## src/rtl/mem_arbiter.sv

```systemverilog
// Shares one single-port memory between the fetch (rom_*) and data (ram_*) ports; the data access always goes first.
// Latency: stall is 1 + (1 + ack wait cycles) per enabled port; DONE presents the read data. Backpressure: the memory throttles through mem_ack.
// Optional MEM_ARB_PERF_EN: adds the saturating perf_stall_cycles counter.
module mem_arbiter #(
    parameter int ADDR_WIDTH = 32,
    parameter int DATA_WIDTH = 32,
    parameter int SEL_WIDTH  = 4
) (
    input  logic                  clk,
    input  logic                  rst,
    input  logic                  rom_en,
    input  logic [SEL_WIDTH-1:0]  rom_write_en,
    input  logic [ADDR_WIDTH-1:0] rom_addr,
    input  logic [DATA_WIDTH-1:0] rom_write_data,
    output logic [DATA_WIDTH-1:0] rom_read_data,
    input  logic                  ram_en,
    input  logic [SEL_WIDTH-1:0]  ram_write_en,
    input  logic [ADDR_WIDTH-1:0] ram_addr,
    input  logic [DATA_WIDTH-1:0] ram_write_data,
    output logic [DATA_WIDTH-1:0] ram_read_data,
    output logic                  stall,
    output logic                  mem_req,
    output logic [SEL_WIDTH-1:0]  mem_write_en,
    output logic [ADDR_WIDTH-1:0] mem_addr,
    output logic [DATA_WIDTH-1:0] mem_write_data,
`ifdef MEM_ARB_PERF_EN
    output logic [31:0]           perf_stall_cycles,
`endif
    input  logic                  mem_ack,
    input  logic [DATA_WIDTH-1:0] mem_read_data
);

    typedef enum logic [1:0] {IDLE, DATA, INST, DONE} state_t;

    state_t                  state;
    logic                    rom_en_q;
    logic [SEL_WIDTH-1:0]    rom_write_en_q;
    logic [ADDR_WIDTH-1:0]   rom_addr_q;
    logic [DATA_WIDTH-1:0]   rom_write_data_q;
    logic [DATA_WIDTH-1:0]   rom_q;
    logic [DATA_WIDTH-1:0]   ram_q;

    assign rom_read_data = rom_q;
    assign ram_read_data = ram_q;

    // Stall must be low in the reset cycle even though IDLE sees live enables.
    always_comb begin
        stall = 1'b0;
        if (!rst) begin
            case (state)
                IDLE:       stall = rom_en | ram_en;
                DATA, INST: stall = 1'b1;
                default:    stall = 1'b0;
            endcase
        end
    end

    // The mem_* registers double as the latched copy of the ram request while in DATA.
    always_ff @(posedge clk) begin
        if (rst) begin
            state            <= IDLE;
            mem_req          <= 1'b0;
            mem_write_en     <= '0;
            mem_addr         <= '0;
            mem_write_data   <= '0;
            rom_en_q         <= 1'b0;
            rom_write_en_q   <= '0;
            rom_addr_q       <= '0;
            rom_write_data_q <= '0;
            rom_q            <= '0;
            ram_q            <= '0;
        end else begin
            case (state)
                IDLE: begin
                    rom_en_q         <= rom_en;
                    rom_write_en_q   <= rom_write_en;
                    rom_addr_q       <= rom_addr;
                    rom_write_data_q <= rom_write_data;
                    if (ram_en) begin
                        state          <= DATA;
                        mem_req        <= 1'b1;
                        mem_write_en   <= ram_write_en;
                        mem_addr       <= ram_addr;
                        mem_write_data <= ram_write_data;
                    end else if (rom_en) begin
                        state          <= INST;
                        mem_req        <= 1'b1;
                        mem_write_en   <= rom_write_en;
                        mem_addr       <= rom_addr;
                        mem_write_data <= rom_write_data;
                    end
                end
                DATA: begin
                    if (mem_ack) begin
                        if (mem_write_en == '0)
                            ram_q <= mem_read_data;
                        if (rom_en_q) begin
                            state          <= INST;
                            mem_write_en   <= rom_write_en_q;
                            mem_addr       <= rom_addr_q;
                            mem_write_data <= rom_write_data_q;
                        end else begin
                            state          <= DONE;
                            mem_req        <= 1'b0;
                            mem_write_en   <= '0;
                            mem_addr       <= '0;
                            mem_write_data <= '0;
                        end
                    end
                end
                INST: begin
                    if (mem_ack) begin
                        if (mem_write_en == '0)
                            rom_q <= mem_read_data;
                        state          <= DONE;
                        mem_req        <= 1'b0;
                        mem_write_en   <= '0;
                        mem_addr       <= '0;
                        mem_write_data <= '0;
                    end
                end
                default: state <= IDLE;
            endcase
        end
    end

`ifdef MEM_ARB_PERF_EN
    always_ff @(posedge clk) begin
        if (rst)
            perf_stall_cycles <= '0;
        else if (stall && perf_stall_cycles != 32'hFFFF_FFFF)
            perf_stall_cycles <= perf_stall_cycles + 32'd1;
    end
`endif

endmodule

```

## config.mk

```make
export PLATFORM = ihp-sg13g2
export DESIGN_NAME = mem_arbiter
export DESIGN_NICKNAME = d
export VERILOG_FILES = /design/src/rtl/mem_arbiter.sv
export SDC_FILE = /design/constraint.sdc
export NUM_CORES = 1
export LEC_CHECK = 0
export ABC_CLOCK_PERIOD_IN_PS = 1200
export BUFFER_PORTS_ARGS = -buffer_cell sg13g2_buf_4
export CAP_MARGIN = 20
export CORE_ASPECT_RATIO = 0.6
export CORE_MARGIN = 18
export CORE_UTILIZATION = 39
export CTS_CLUSTER_SIZE = 5
export DETAILED_ROUTE_END_ITERATION = 8
export PLACE_DENSITY = 0.66
export SETUP_SLACK_MARGIN = 0.1
export SYNTH_ARGS = -nofsm -noshare
export SYNTH_HDL_FRONTEND = slang
export SYNTH_SLANG_ARGS = --single-unit
```

## constraint.sdc

```tcl
create_clock -name clk -period 1.2 [get_ports clk]
set_input_delay 0.06 -clock clk [delete_from_list [all_inputs] [get_ports clk]]
set_output_delay 0.06 -clock clk [all_outputs]
set_load 0.03 [all_outputs]
```

## ihp-sg13g2_excerpts/config.mk

```make
# Some lines of ihp-sg13g2/config.mk
# The design's config.mk overrides what is set with ?=.
export DONT_USE_CELLS += \
sg13g2_lgcp_1 \
sg13g2_sighold \
sg13g2_slgcp_1 \
sg13g2_dfrbp_2
export MIN_ROUTING_LAYER    ?= Metal2
export MAX_ROUTING_LAYER    ?= Metal5
```

## ihp-sg13g2_excerpts/tech.lef

```lef
# Some lines of ihp-sg13g2/lef/sg13g2_tech.lef
LAYER Metal2
  TYPE ROUTING ;
  DIRECTION VERTICAL ;
  PITCH 0.48 ;
  WIDTH 0.20 ;
END Metal2
LAYER Metal3
  TYPE ROUTING ;
  DIRECTION HORIZONTAL ;
  PITCH 0.42 ;
  WIDTH 0.20 ;
END Metal3
LAYER Metal4
  TYPE ROUTING ;
  DIRECTION VERTICAL ;
  PITCH 0.48 ;
  WIDTH 0.20 ;
END Metal4
LAYER Metal5
  TYPE ROUTING ;
  DIRECTION HORIZONTAL ;
  PITCH 0.42 ;
  WIDTH 0.20 ;
END Metal5
# Some lines of ihp-sg13g2/lef/sg13g2_stdcell.lef
SITE CoreSite
  CLASS CORE ;
  SIZE 0.48 BY 3.78 ;
END CoreSite
```

## ihp-sg13g2_excerpts/setRC.tcl

```tcl
# Some lines of ihp-sg13g2/setRC.tcl
# kohm/um and pF/um, for estimates until the routed wires are extracted.
set_layer_rc -layer Metal2 -resistance 2.53519E-03 -capacitance 1.69121E-04
set_layer_rc -layer Metal3 -resistance 1.54329E-03 -capacitance 1.82832E-04
set_layer_rc -layer Metal4 -resistance 6.31424E-04 -capacitance 1.66454E-04
set_layer_rc -layer Metal5 -resistance 6.84051E-04 -capacitance 8.57431E-05
set_wire_rc -signal -resistance 2.07259E-03 -capacitance 1.73072E-04
set_wire_rc -clock -resistance 2.48603E-03 -capacitance 1.44812E-04
```

## ihp-sg13g2_excerpts/cells.lib

```liberty
/* Excerpt of the cell library that the flow read, with its values unchanged. Cells: for some kinds
   of gate, the type with the most instances after synthesis of the first run. Some cells of the
   worst setup path after layout of the first run are included. Some of that path's arcs have their
   delay table, in full. Further tables are examples, with their first few index points only.
   Everything else is left out. */
/* ihp-sg13g2/lib/sg13g2_stdcell_typ_1p20V_25C.lib */
library (sg13g2_stdcell_typ_1p20V_25C) {
  delay_model : table_lookup;
  capacitive_load_unit (1,pf);
  leakage_power_unit : "1pW";
  time_unit : "1ns";
  voltage_unit : "1V";
  input_threshold_pct_fall : 50;
  input_threshold_pct_rise : 50;
  nom_temperature : 25;
  nom_voltage : 1.2;
  output_threshold_pct_fall : 50;
  output_threshold_pct_rise : 50;
  slew_lower_threshold_pct_fall : 20;
  slew_lower_threshold_pct_rise : 20;
  slew_upper_threshold_pct_fall : 80;
  slew_upper_threshold_pct_rise : 80;
  operating_conditions (sg13g2_stdcell_typ_1p20V_25C) {
    process : 1;
    temperature : 25;
    voltage : 1.2;
  }
  power_lut_template (POWER_7x7ds1) {
    variable_1 : input_transition_time;
    variable_2 : total_output_net_capacitance;
  }
  lu_table_template (TIMING_DELAY_7x7ds1) {
    variable_1 : input_net_transition;
    variable_2 : total_output_net_capacitance;
  }
  power_lut_template (passive_POWER_7x1ds1) {
    variable_1 : input_transition_time;
  }
  cell (sg13g2_a21oi_1) {
    area : 9.072;
    cell_leakage_power : 114.477;
    pin (Y) {
      direction : "output";
      function : "!((A1*A2)+B1)";
    }
    pin (A1) {
      direction : "input";
      capacitance : 0.00301392;
    }
    pin (A2) {
      direction : "input";
      capacitance : 0.00304949;
    }
    pin (B1) {
      direction : "input";
      capacitance : 0.00287829;
    }
  }
  cell (sg13g2_buf_1) {
    area : 7.2576;
    cell_leakage_power : 110.317;
    pin (X) {
      direction : "output";
      function : "A";
    }
    pin (A) {
      direction : "input";
      capacitance : 0.00226339;
    }
  }
  cell (sg13g2_buf_16) {
    area : 45.36;
    pin (X) {
      direction : "output";
      function : "A";
      timing () {
        related_pin : "A";
        timing_sense : positive_unate;
        timing_type : combinational;
        cell_fall (TIMING_DELAY_7x7ds1) {
          index_1 ("0.0186, 0.0966, 0.174, 0.3294, 0.6408, 1.263, 2.5074");
          index_2 ("0.001, 0.3744, 0.624, 1.0368, 1.728, 2.88, 4.8");
          values ( \
            "0.0631229, 0.12956, 0.165312, 0.223308, 0.320019, 0.480939, 0.749005", \
            "0.100157, 0.167888, 0.203552, 0.261638, 0.358405, 0.519348, 0.78702", \
            "0.124746, 0.194519, 0.230303, 0.288416, 0.385101, 0.546034, 0.813954", \
            "0.160312, 0.234926, 0.270804, 0.328902, 0.425571, 0.586231, 0.854067", \
            "0.208986, 0.292811, 0.329244, 0.386726, 0.482565, 0.643289, 0.910704", \
            "0.26891, 0.367907, 0.406347, 0.464199, 0.560185, 0.719694, 0.985989", \
            "0.346639, 0.465055, 0.50836, 0.569306, 0.66554, 0.826143, 1.0922" \
          );
        }
      }
    }
    pin (A) {
      direction : "input";
      capacitance : 0.0170499;
    }
  }
  cell (sg13g2_dfrbpq_1) {
    area : 48.9888;
    cell_leakage_power : 510.516;
    pin (Q) {
      direction : "output";
      function : "IQ";
    }
    pin (CLK) {
      direction : "input";
      capacitance : 0.00276968;
      internal_power () {
        rise_power (passive_POWER_7x1ds1) {
          index_1 ("0.0186, 0.0966, 0.174");
          values ( \
            "0.0110468, 0.0106605, 0.0106869" \
          );
        }
      }
    }
    pin (D) {
      direction : "input";
      capacitance : 0.00141962;
    }
    pin (RESET_B) {
      direction : "input";
      capacitance : 0.00508666;
    }
    ff (IQ,IQN) {
      clear : "RESET_B'";
      clocked_on : "CLK";
      next_state : "D";
    }
  }
  cell (sg13g2_nand2_1) {
    area : 7.2576;
    cell_leakage_power : 81.2456;
    pin (Y) {
      direction : "output";
      function : "!(A*B)";
      internal_power () {
        related_pin : "B";
        rise_power (POWER_7x7ds1) {
          index_1 ("0.0186, 0.0966");
          index_2 ("0.001, 0.0234, 0.039");
          values ( \
            "0.00191815, 0.00206323, 0.00203896", \
            "0.00176814, 0.00192937, 0.00193448" \
          );
        }
      }
    }
    pin (A) {
      direction : "input";
      capacitance : 0.00288593;
    }
    pin (B) {
      direction : "input";
      capacitance : 0.00297812;
    }
  }
  cell (sg13g2_nor2_2) {
    area : 10.8864;
    pin (Y) {
      direction : "output";
      function : "!(A+B)";
      timing () {
        related_pin : "B";
        timing_sense : negative_unate;
        timing_type : combinational;
        cell_fall (TIMING_DELAY_7x7ds1) {
          index_1 ("0.0186, 0.0966, 0.174, 0.3294, 0.6408, 1.263, 2.5074");
          index_2 ("0.001, 0.0234, 0.039, 0.0648, 0.108, 0.18, 0.3");
          values ( \
            "0.0197571, 0.0476104, 0.0650549, 0.0937577, 0.141823, 0.221673, 0.354802", \
            "0.0386333, 0.0870498, 0.10944, 0.141944, 0.191559, 0.271936, 0.405015", \
            "0.0485818, 0.112864, 0.141504, 0.180362, 0.23623, 0.320312, 0.454285", \
            "0.060578, 0.150354, 0.188545, 0.239802, 0.308881, 0.40617, 0.549165", \
            "0.0757694, 0.202549, 0.257308, 0.327136, 0.420615, 0.5438, 0.714947", \
            "0.0931214, 0.270547, 0.349765, 0.451501, 0.580804, 0.751288, 0.973879", \
            "0.108972, 0.352664, 0.46555, 0.612956, 0.803258, 1.04346, 1.35258" \
          );
        }
      }
    }
    pin (A) {
      direction : "input";
      capacitance : 0.00580332;
    }
    pin (B) {
      direction : "input";
      capacitance : 0.00560432;
    }
  }
}
```

Cells and area after synthesis of the first run, for the excerpt's cell types.
Cells by type: nand2_1 (number 269, area 1952.3 sq um); dfrbpq_1 (number 204, area 9993.7 sq um); a21oi_1 (number 135, area 1224.7 sq um); buf_1 (number 71, area 515.3 sq um); nor2_2 (number 2, area 21.8 sq um); types not in the excerpt (18) (number 336, area 4224.9 sq um); total (number 1017, area 17932.7 sq um).

Slew, load and delay along the final worst setup path of the first run. With extracted wires. A load is pins plus wire; the timer also models wire resistance, so a delay can differ from the table's value at that load.

Path kind: register to register. Clock arrival at the launching flip-flop: 0.3186 ns.

Arc by arc: dfrbpq_2 (arc CLK to Q, edges rise to rise, wire delay to the input 0.0000 ns, input slew 0.0228 ns, fanout 5, load 0.0238 pF, cell delay 0.2052 ns, output arrival 0.5239 ns); buf_2 (arc A to X, edges rise to rise, wire delay to the input 0.0002 ns, input slew 0.0601 ns, fanout 1, load 0.0105 pF, cell delay 0.0906 ns, output arrival 0.6147 ns); nor2_2 (arc B to Y, edges rise to fall, wire delay to the input 0.0002 ns, input slew 0.0338 ns, fanout 2, load 0.0086 pF, cell delay 0.0342 ns, output arrival 0.6490 ns); a22oi_1 (arc A2 to Y, edges fall to rise, wire delay to the input 0.0001 ns, input slew 0.0357 ns, fanout 2, load 0.0136 pF, cell delay 0.1422 ns, output arrival 0.7913 ns); nand2_2 (arc A to Y, edges rise to fall, wire delay to the input 0.0002 ns, input slew 0.1479 ns, fanout 2, load 0.0192 pF, cell delay 0.1110 ns, output arrival 0.9026 ns); buf_8 (arc A to X, edges fall to fall, wire delay to the input 0.0001 ns, input slew 0.0867 ns, fanout 3, load 0.0451 pF, cell delay 0.1110 ns, output arrival 1.0137 ns); buf_16 (arc A to X, edges fall to fall, wire delay to the input 0.0008 ns, input slew 0.0332 ns, fanout 5, load 0.0749 pF, cell delay 0.0827 ns, output arrival 1.0972 ns); buf_16 (arc A to X, edges fall to fall, wire delay to the input 0.0019 ns, input slew 0.0295 ns, fanout 4, load 0.0162 pF, cell delay 0.0710 ns, output arrival 1.1701 ns); a221oi_1 (arc A1 to Y, edges fall to rise, wire delay to the input 0.0000 ns, input slew 0.0194 ns, fanout 1, load 0.0064 pF, cell delay 0.1553 ns, output arrival 1.3254 ns).

Arrival time: 1.3255 ns. Required time: 1.3646 ns. Path slack: 0.0392 ns.

==> results of run 1 <==
[worst max-delay path by stage]
| stage | slack, ns | endpoint | cells after the start | startpoint |
|---|---|---|---|---|
| floorplan | 0.10 | mem_write_data[11] | 10 | state[1] |
| global placement | 0.01 | mem_write_data[8] | 6 | state[0] |
| detailed placement | -0.06 | mem_write_data[2] | 6 | state[0] |
| CTS | 0.05 | stall | 5 | state[1] |
| global route | -0.05 | mem_addr[19] | 8 | state[0] |
| finish | 0.04 | mem_addr[9] | 8 | state[0] |
[where the power goes]
part	switching [W]	internal, W	total (W)
clock	0.00253	0.00631	0.00885
combinational	0.00191	0.00210	0.00401
sequential	0.000258	0.0101	0.0103
[flip-flops by register name (all words and copies together), names as in the netlist]
name              count
rom_en_q              1
state                 2
rom_addr_q           32
rom_write_en_q        4
rom_read_data        32
mem_addr             32
mem_write_data       32
mem_req               1
rom_write_data_q     32
mem_write_en          4
ram_read_data        32
[metal layers]
| layer | global-route usage, % | wire length, um | vias up |
|---|---|---|---|
| Metal2 | 24.8 | 27700 | 4612 |
| Metal5 | 0 | 3 | - |
| Metal3 | 17.0 | 22600 | 135 |
| Metal1 | - | - | 5093 |
| Metal4 | 0 | 727 | 2 |
[metrics by stage]
stage	hold WS [ns]	instances
2_1_floorplan	0.166	1220
5_1_grt	0.00867	1793
4_1_cts	0.0136	1784
3_3_place_gp	0.231	1597
6_report	0.0346	1793
3_5_place_dp	0.235	1599
[worst register-to-register path: cells and delay by family (launching register included)]
family | cells | stage delay [ns]
AOI/OAI and AO/OA | 2 | 0.30
DFF | 1 | 0.21
buffers and inverters | 4 | 0.35
and+or+nand+nor | 2 | 0.14
[final cells by class]
class / instances / share of cell area (%)
clock buffers: 57 / 7.85
clock inverters: 1 / 0.0179
inverters: 3 / 0.0536
multi-input cells: 703 / 24.0
flip-flops and latches: 204 / 32.8
tie cells: 204 / 4.86
repair buffers: 621 / 30.4
[kinds of logic (layout without fill, tap and decap cells)]
family / Yosys count / count (layout) / synth area share (%)
AND/OR/NAND/NOR: 357 / 357 / 14.8
AO/OA/AOI/OAI: 278 / 278 / 16.9
flip-flops: 204 / 204 / 55.7
buffers and inverters: 109 / 682 / 5.68
multiplexers: 68 / 68 / 6.88
other: 1 / 204 / 0.0405
[repair_timing]
item                       in CTS  in global routing
pin swaps                      78                 82
setup endpoints to repair     174                192
setup buffers                  25                  9
resized for setup             116                 93
hold endpoints to repair      134                  0
hold buffers                  102                  0
[cell usage in the layout (no fill, tap or decap), types with 3 or more instances in the layout]
| cell | instances |
|---|---|
| buf_4 | 318 |
| nand2_1 | 217 |
| tiehi | 204 |
| dfrbpq_1 | 202 |
| a21oi_1 | 103 |
| dlygate4sd3_1 | 102 |
| buf_1 | 98 |
| a22oi_1 | 70 |
| a221oi_1 | 69 |
| mux2_1 | 68 |
| nor2_1 | 68 |
| buf_16 | 67 |
| nand2_2 | 53 |
| buf_8 | 53 |
| buf_2 | 40 |
| a21oi_2 | 32 |
| o21ai_1 | 4 |
| inv_1 | 4 |
| nor2_2 | 3 |
| nor2b_2 | 3 |
==> impl_metrics.toml, run 1 <==
[finish]
final_area_um2 = 30400
layout.nets = 1960
postLayoutCoreUtil_pct = 67.7
multi_input_area_um2 = 7300
regArea_um2 = 10000
diodes = 0
syn_to_final_growth_pct = 69.7
fillCellCount = 2016
drive_above_1_share_pct = 32.1

[clocking]
cts_htree_levels = 3
cts_buffers = 50
clock_path_buffers = 3
cts-root-buf = "buf_8"
cts_tree = "done"
clk_pin_slew_ns = 0.02
clock_latency_ns = 0.32
cts.sinks = 204

[drt]
ant_nets = 0
via_per_inst = 5.49
wire_per_inst_um = 28.5
drc = 0
drtIter0Drc = 449
firstDrtPassIters = 4
route.vias.total = 9842
wirelength_um = 51000

[logic_synthesis]
synth.most_common_cell = "nand2_1"
seq_area_frac_synth_pct = 55.7
ys_top_cells_by_count = "269 x nand2_1, 204 x dfrbpq_1, 135 x a21oi_1, 71 x buf_1, 70 x a22oi_1"
yosysUniqueCellTypes = 23
synth_cells = 1017
synth_area_um2 = 17900
yosys-top-cells-area = "dfrbpq_1 56%, nand2_1 11%, mux2_1 6.9%"
postSynthAreaPerCell_um2 = 17.6
synth_area_leader_cell = "dfrbpq_1"
synth_seq_cells = 204
ys_warn_count = 1
synth_ff_type = "dfrbpq_1"
synth_top_area_share_pct = 55.7

[hold_path]
hold_depth = 3
hold_start = "rst"
holdPathEnd = "state[1]"
hp-class = "in2reg"

[place]
gp_congestion = 0.562
pre_cts_ws_ns = -0.0649
post-dp-hpwl_um = 39000
dpl_cell_area_um2 = 24700
portBuffers = 306

[timing]
rsz0062_at_grt = "true"
maxSlewHeadroom_pct = 90.0
layout_setup_ws_ns = 0.0392
hold_viol = 0
tightest_slew_ns = 0.251
slew_viol_final = 0
clock_skew_ns = 0.0111
max_freq_mhz = 861
setup_viol = 0
layout_min_cycle_time_ns = 1.16
setup_tns_ns = 0
drv_fanout = 0
period_share_pct = 96.7

[worst_setup_path]
start_kind = "flip-flop"
timing.rr.start = "state[0]"
worstReg2RegEnd = "mem_addr[9]"
crit_top_cell = "buf_16"
worst_setup_path_end_kind = "flip-flop"
critPathArrivalTime_ns = 1.33
critPathKind = "reg2reg"
worst-endpoint-required_ns = 1.36
crit_path_top_delay_cell = "dfrbpq_2"
reg2regPathDepth = 8
crit_fanout = 5
r2r_setup_slack_ns = 0.04
critPathTopFamily = "buffers and inverters"
slowest_delay_ns = 0.21
path_buf_inv = 4
crit_chain = "buf_2 -> nor2_2 -> a22oi_1 -> nand2_2 -> buf_8 -> buf_16 -> buf_16 -> a221oi_1"

[outcome]
outcome = "complete, no violations"

[global_route]
grt_antenna_before_repair = 0
grt_pass1_vias = 10500
gr-total-overflow = 0
grt_pass1_wl_um = 75900
grt_max_degree = 9
grt_use_total_pct = 10.3

[floorplanning]
die_w_um = 313
io_pins = 307
fp.dieH_um = 202
fp.coreArea_um2 = 44900
start_util_pct = 39.9
die-area_um2 = 63200
std_cell_rows = 43
taps = 0

[pwr]
ir_drop_mv = 14.7
p_total_w = 0.0232
leakage_nw = 1230
cellPowerDensity_nw_per_um2 = 761

[flow_run]
max_cap_viol_count = 0
Note: power is estimated with default switching activity, not from simulation.
==> run 2, diff against run 1 <==
Settings changed: ABC_CLOCK_PERIOD_IN_PS 1200 to 1500, PLACE_DENSITY 0.66 to not set.
Clock period 1.2 ns to 1.5 ns, I/O delays scaled along.
==> impl_metrics.toml, run 2 (synthesis gave the netlist of run 1 again) <==
[global_route]
grt_antenna_before_repair = 0
grt_pass1_vias = 10400
grt_pass1_wl_um = 74800
grt_max_degree = 9
grt_use_total_pct = 10.1
gr-total-overflow = 0

[timing]
clock_skew_ns = 0.00772
maxSlewHeadroom_pct = 89.0
hold_viol = 0
rsz0062_at_grt = "false"
setup_viol = 0
setup_tns_ns = 0
max_freq_mhz = 762
drv_fanout = 0
period_share_pct = 87.5
tightest_slew_ns = 0.275
layout_min_cycle_time_ns = 1.31
whs_ns = 0.0895
slew_viol_final = 0

[finish]
multi_input_area_um2 = 6920
fillCellCount = 2226
final_cells = 1753
diodes = 0
layout_commonest_cell = "buf_4"
syn_to_final_growth_pct = 58.2
drive_above_1_share_pct = 24.0
layout.nets = 1920
regArea_um2 = 9990
mostFrequentLayoutCells = "318 x buf_4, 269 x nand2_1, 204 x dfrbpq_1, 204 x tiehi, 135 x a21oi_1"

[drt]
wl_metal2_um = 26000
dr_wl_metal4_um = 955
wl_metal3_um = 22700
via_per_inst = 5.51
drc = 0
ant_nets = 0
route.vias.total = 9665
drtIter0Drc = 401
firstDrtPassIters = 4
wirelength_um = 49700
wire_per_inst_um = 28.4

[place]
portBuffers = 306
post-dp-hpwl_um = 39000
dpl.cell_count = 1580
gp_congestion = 0.575

[pwr]
ir_drop_mv = 13.4
cellPowerDensity_nw_per_um2 = 634
leakage_nw = 1290

[floorplanning]
std_cell_rows = 43
taps = 0
die_w_um = 313
io_pins = 307
fp.dieH_um = 202
start_util_pct = 39.9
fp.coreArea_um2 = 44900
die-area_um2 = 63200

[worst_setup_path]
critPathKind = "reg2reg"
critPathArrivalTime_ns = 1.49
worst_setup_path_end_kind = "flip-flop"
start_kind = "flip-flop"
reg2regPathDepth = 8
crit_fanout = 8
worst-endpoint-required_ns = 1.68

[clocking]
cts-root-buf = "buf_8"
clock_latency_ns = 0.32
cts_buffers = 50
cts_tree = "done"
cts.sinks = 204
clock_path_buffers = 3
cts_htree_levels = 3
clk_pin_slew_ns = 0.02

[flow_run]
max_cap_viol_count = 0

[outcome]
outcome = "complete, no violations"

[hold_path]
hp-class = "in2reg"
hold_depth = 4
[run 2: changes by cell type in the layout (fill, tap and decap cells not counted), moves of 24 or more]
cell	change
a21oi_1	+32
buf_1	+24
nand2_1	+52
nand2_2	-52
a21oi_2	-32
buf_8	-41
[run 2: area by class of cell]
cell class,count,share of cell area (%)
tie,204,5.22
sequential,204,35.2
multi-input combinational,703,24.4
clock buffer,57,8.42
inverter,3,0.0575
timing repair buffer,581,26.7
clock inverter,1,0.0192
[run 2: power by group]
part	total [W]	switching, W	internal (W)
combinational	0.00265	0.00142	0.00123
clock	0.00708	0.00202	0.00505
sequential	0.00825	0.000208	0.00804
[run 2: path summary, 6_finish.rpt]
| check | to | slack [ns] | startpoint |
|---|---|---|---|
| worst max-delay path | rom_read_data[30] | 0.19 | state[1] |
| worst min-delay path | state[1] | 0.09 | rom_en |
| worst max register to register | rom_read_data[30] | 0.19 | state[1] |
| worst min register to register | rom_addr_q[25] | 0.30 | rom_addr_q[25] |
[run 2: worst max-delay path: stages (launching register included)]
cell      delay (ns)
dfrbpq_1        0.24
buf_2           0.14
nand3b_1        0.12
buf_2           0.12
nor2b_1         0.09
buf_8           0.11
buf_1           0.18
nand2_1         0.09
a21oi_1         0.09
[run 2: through the flow]
| step | setup WS (ns) | cell area (um^2) | utilization (%) | power (W) |
|---|---|---|---|---|
| after floorplan | 0.400 | 19400 | - | 0.00958 |
| after global placement | 0.113 | 24200 | 53.7 | 0.0107 |
| after detailed placement | 0.0954 | 24200 | 53.7 | 0.0107 |
| after CTS | 0.100 | 28300 | 62.9 | 0.0180 |
| after global routing | 0.0750 | 28400 | 63.2 | 0.0185 |
| final | 0.187 | 28400 | 63.2 | 0.0180 |
[run 2: what timing repair did]
action / 4_1_cts / 5_1_grt
hold endpoints to repair: 135 / 0
hold buffers: 103 / 0
gates resized for setup: 3 / 16
pin swaps: 1 / 4
setup buffers: 4 / 8
setup endpoints to repair: 12 / 113
[run 2: metal layers]
| metal | GRT usage, % | vias to the layer above | share of wire [%] |
|---|---|---|---|
| Metal2 | 23.8 | 4492 | 52 |
| Metal3 | 17.1 | 173 | 46 |
| Metal5 | 0 | - | 0 |
| Metal1 | - | 5000 | - |
| Metal4 | 0.0737 | 0 | 1.9 |
==> run 3, diff against run 2 <==
==> constraint.sdc (replaced) <==
create_clock -name clk -period 1.5 [get_ports clk]
set_input_delay 0.45 -clock clk [delete_from_list [all_inputs] [get_ports clk]]
set_output_delay 0.45 -clock clk [all_outputs]
set_load 0.03 [all_outputs]
==> impl_metrics.toml, run 3 (synthesis gave the netlist of run 1 again) <==
[timing]
drv_fanout = 0
whs_ns = 0.290
max_freq_mhz = 679
hold_viol = 0
period_share_pct = 98.2
setup_viol = 0
clock_skew_ns = 0.00967
maxSlewHeadroom_pct = 91.5
layout_min_cycle_time_ns = 1.47
slew_viol_final = 0
tightest_slew_ns = 0.213
rsz0062_at_grt = "true"

[worst_setup_path]
r2r_setup_slack_ns = 0.20
worst_setup_path_end_kind = "output pin"
worstReg2RegEnd = "mem_write_data[9]"
timing.rr.start = "state[0]"
worst-endpoint-required_ns = 1.05
reg2regPathDepth = 7
crit_fanout = 3
critPathKind = "in2out"
critPathArrivalTime_ns = 1.02
start_kind = "input pin"

[floorplanning]
die_w_um = 313
start_util_pct = 39.9
taps = 0
io_pins = 307
std_cell_rows = 43
die-area_um2 = 63200
fp.dieH_um = 202
fp.coreArea_um2 = 44900

[finish]
layout.nets = 1824
diodes = 0
layout_commonest_cell = "buf_4"
drive_above_1_share_pct = 25.9
final_area_um2 = 26800
syn_to_final_growth_pct = 49.6
fillCellCount = 2319
postLayoutCoreUtil_pct = 59.7
mostFrequentLayoutCells = "315 x buf_4, 269 x nand2_1, 204 x tiehi"

[pwr]
ir_drop_mv = 26.2
switching_share_pct = 20.3
p_switching_w = 0.00362
cellPowerDensity_nw_per_um2 = 664
comb_power_share_pct = 13.9
leakage_nw = 1350
clkPwrFrac_pct = 39.8
seqPwrFrac_pct = 46.3
intPower_w = 0.0142

[clocking]
cts-root-buf = "buf_8"
cts.sinks = 204
cts_buffers = 50
clock_latency_ns = 0.32
clk_pin_slew_ns = 0.02
cts_htree_levels = 3
cts_tree = "done"
clock_path_buffers = 3

[global_route]
grt_max_degree = 9
grt_pass1_vias = 9826
gr-total-overflow = 0
grt_pass1_wl_um = 71500
grt_antenna_before_repair = 0
grt_use_total_pct = 9.75

[drt]
firstDrtPassIters = 4
via_per_inst = 5.49
wirelength_um = 47600
drtIter0Drc = 409
route.vias.total = 9090
ant_nets = 0
drc = 0
wire_per_inst_um = 28.7

[hold_path]
holdPathEnd = "mem_addr[15]"
hp-class = "in2reg"
hold_depth = 2
hold_start = "rst"

[place]
post-dp-hpwl_um = 39200
portBuffers = 306
gp_congestion = 0.582
dpl_cell_area_um2 = 24300

[outcome]
outcome = "complete, no violations"

[flow_run]
max_cap_viol_count = 0
-- run 3: area by class of cell --
cell class              count  area [um^2]  area share [%]
inverters                   3         16.3          0.0609
multi-input cells         703         6920            25.8
clock inverters             1         5.44          0.0203
repair buffers            485         6020            22.4
tie cells                 204         1480            5.52
clock buffers              57         2390            8.91
flip-flops and latches    204        10000            37.3
-- run 3: worst max-delay path: stages --
cell and delay, ns:
buf_4 0.07, or2_1 0.13, o21ai_1 0.21, nor2_2 0.08, buf_8 0.09
-- run 3: worst max path at each step --
stage	from	endpoint	slack (ns)	depth (start not counted)
floorplan	ram_en	mem_write_data[11]	0.10	10
global placement	ram_en	stall	0.02	5
detailed placement	ram_en	stall	0.02	5
CTS	state[0]	stall	-0.01	4
global route	state[0]	stall	-0.03	4
finish	ram_en	stall	0.03	5
-- run 3: power groups by stage --
stage               clock network (W)  logic (W)  registers [W]
floorplan                           0    0.00104        0.00854
global placement                    0    0.00242        0.00831
detailed placement                  0    0.00244        0.00831
CTS                           0.00715    0.00246        0.00826
global route                  0.00737    0.00269        0.00829
finish                        0.00709    0.00248        0.00826
-- run 3: metal layers --
layer | up-vias | global-route usage (%) | wire length, um | share of wire [%]
Metal5 | - | 0 | 0 | 0
Metal4 | 0 | 0 | 278 | 0.58
Metal3 | 89 | 17.4 | 23000 | 48
Metal2 | 4187 | 22.0 | 24400 | 51
Metal1 | 4814 | - | - | -
-- run 3: repair_timing --
| action | in CTS | in global routing |
|---|---|---|
| setup endpoints to repair | 1 | 96 |
| setup buffers | 3 | 3 |
| pin swaps | 3 | 5 |
| hold buffers | 0 | 0 |
| hold endpoints to repair | 0 | 0 |
| resized for setup | 7 | 13 |
-- run 3: metrics by stage --
stage                     instances  TNS [ns]  power (W)  setup WS (ns)
after floorplan                1220         0    0.00958          0.101
after global placement         1593         0     0.0107         0.0159
after detailed placement       1593         0     0.0107         0.0207
after CTS                      1654   -0.0111     0.0179        -0.0111
after global routing           1657   -0.0252     0.0184        -0.0252
final                          1657         0     0.0178         0.0271
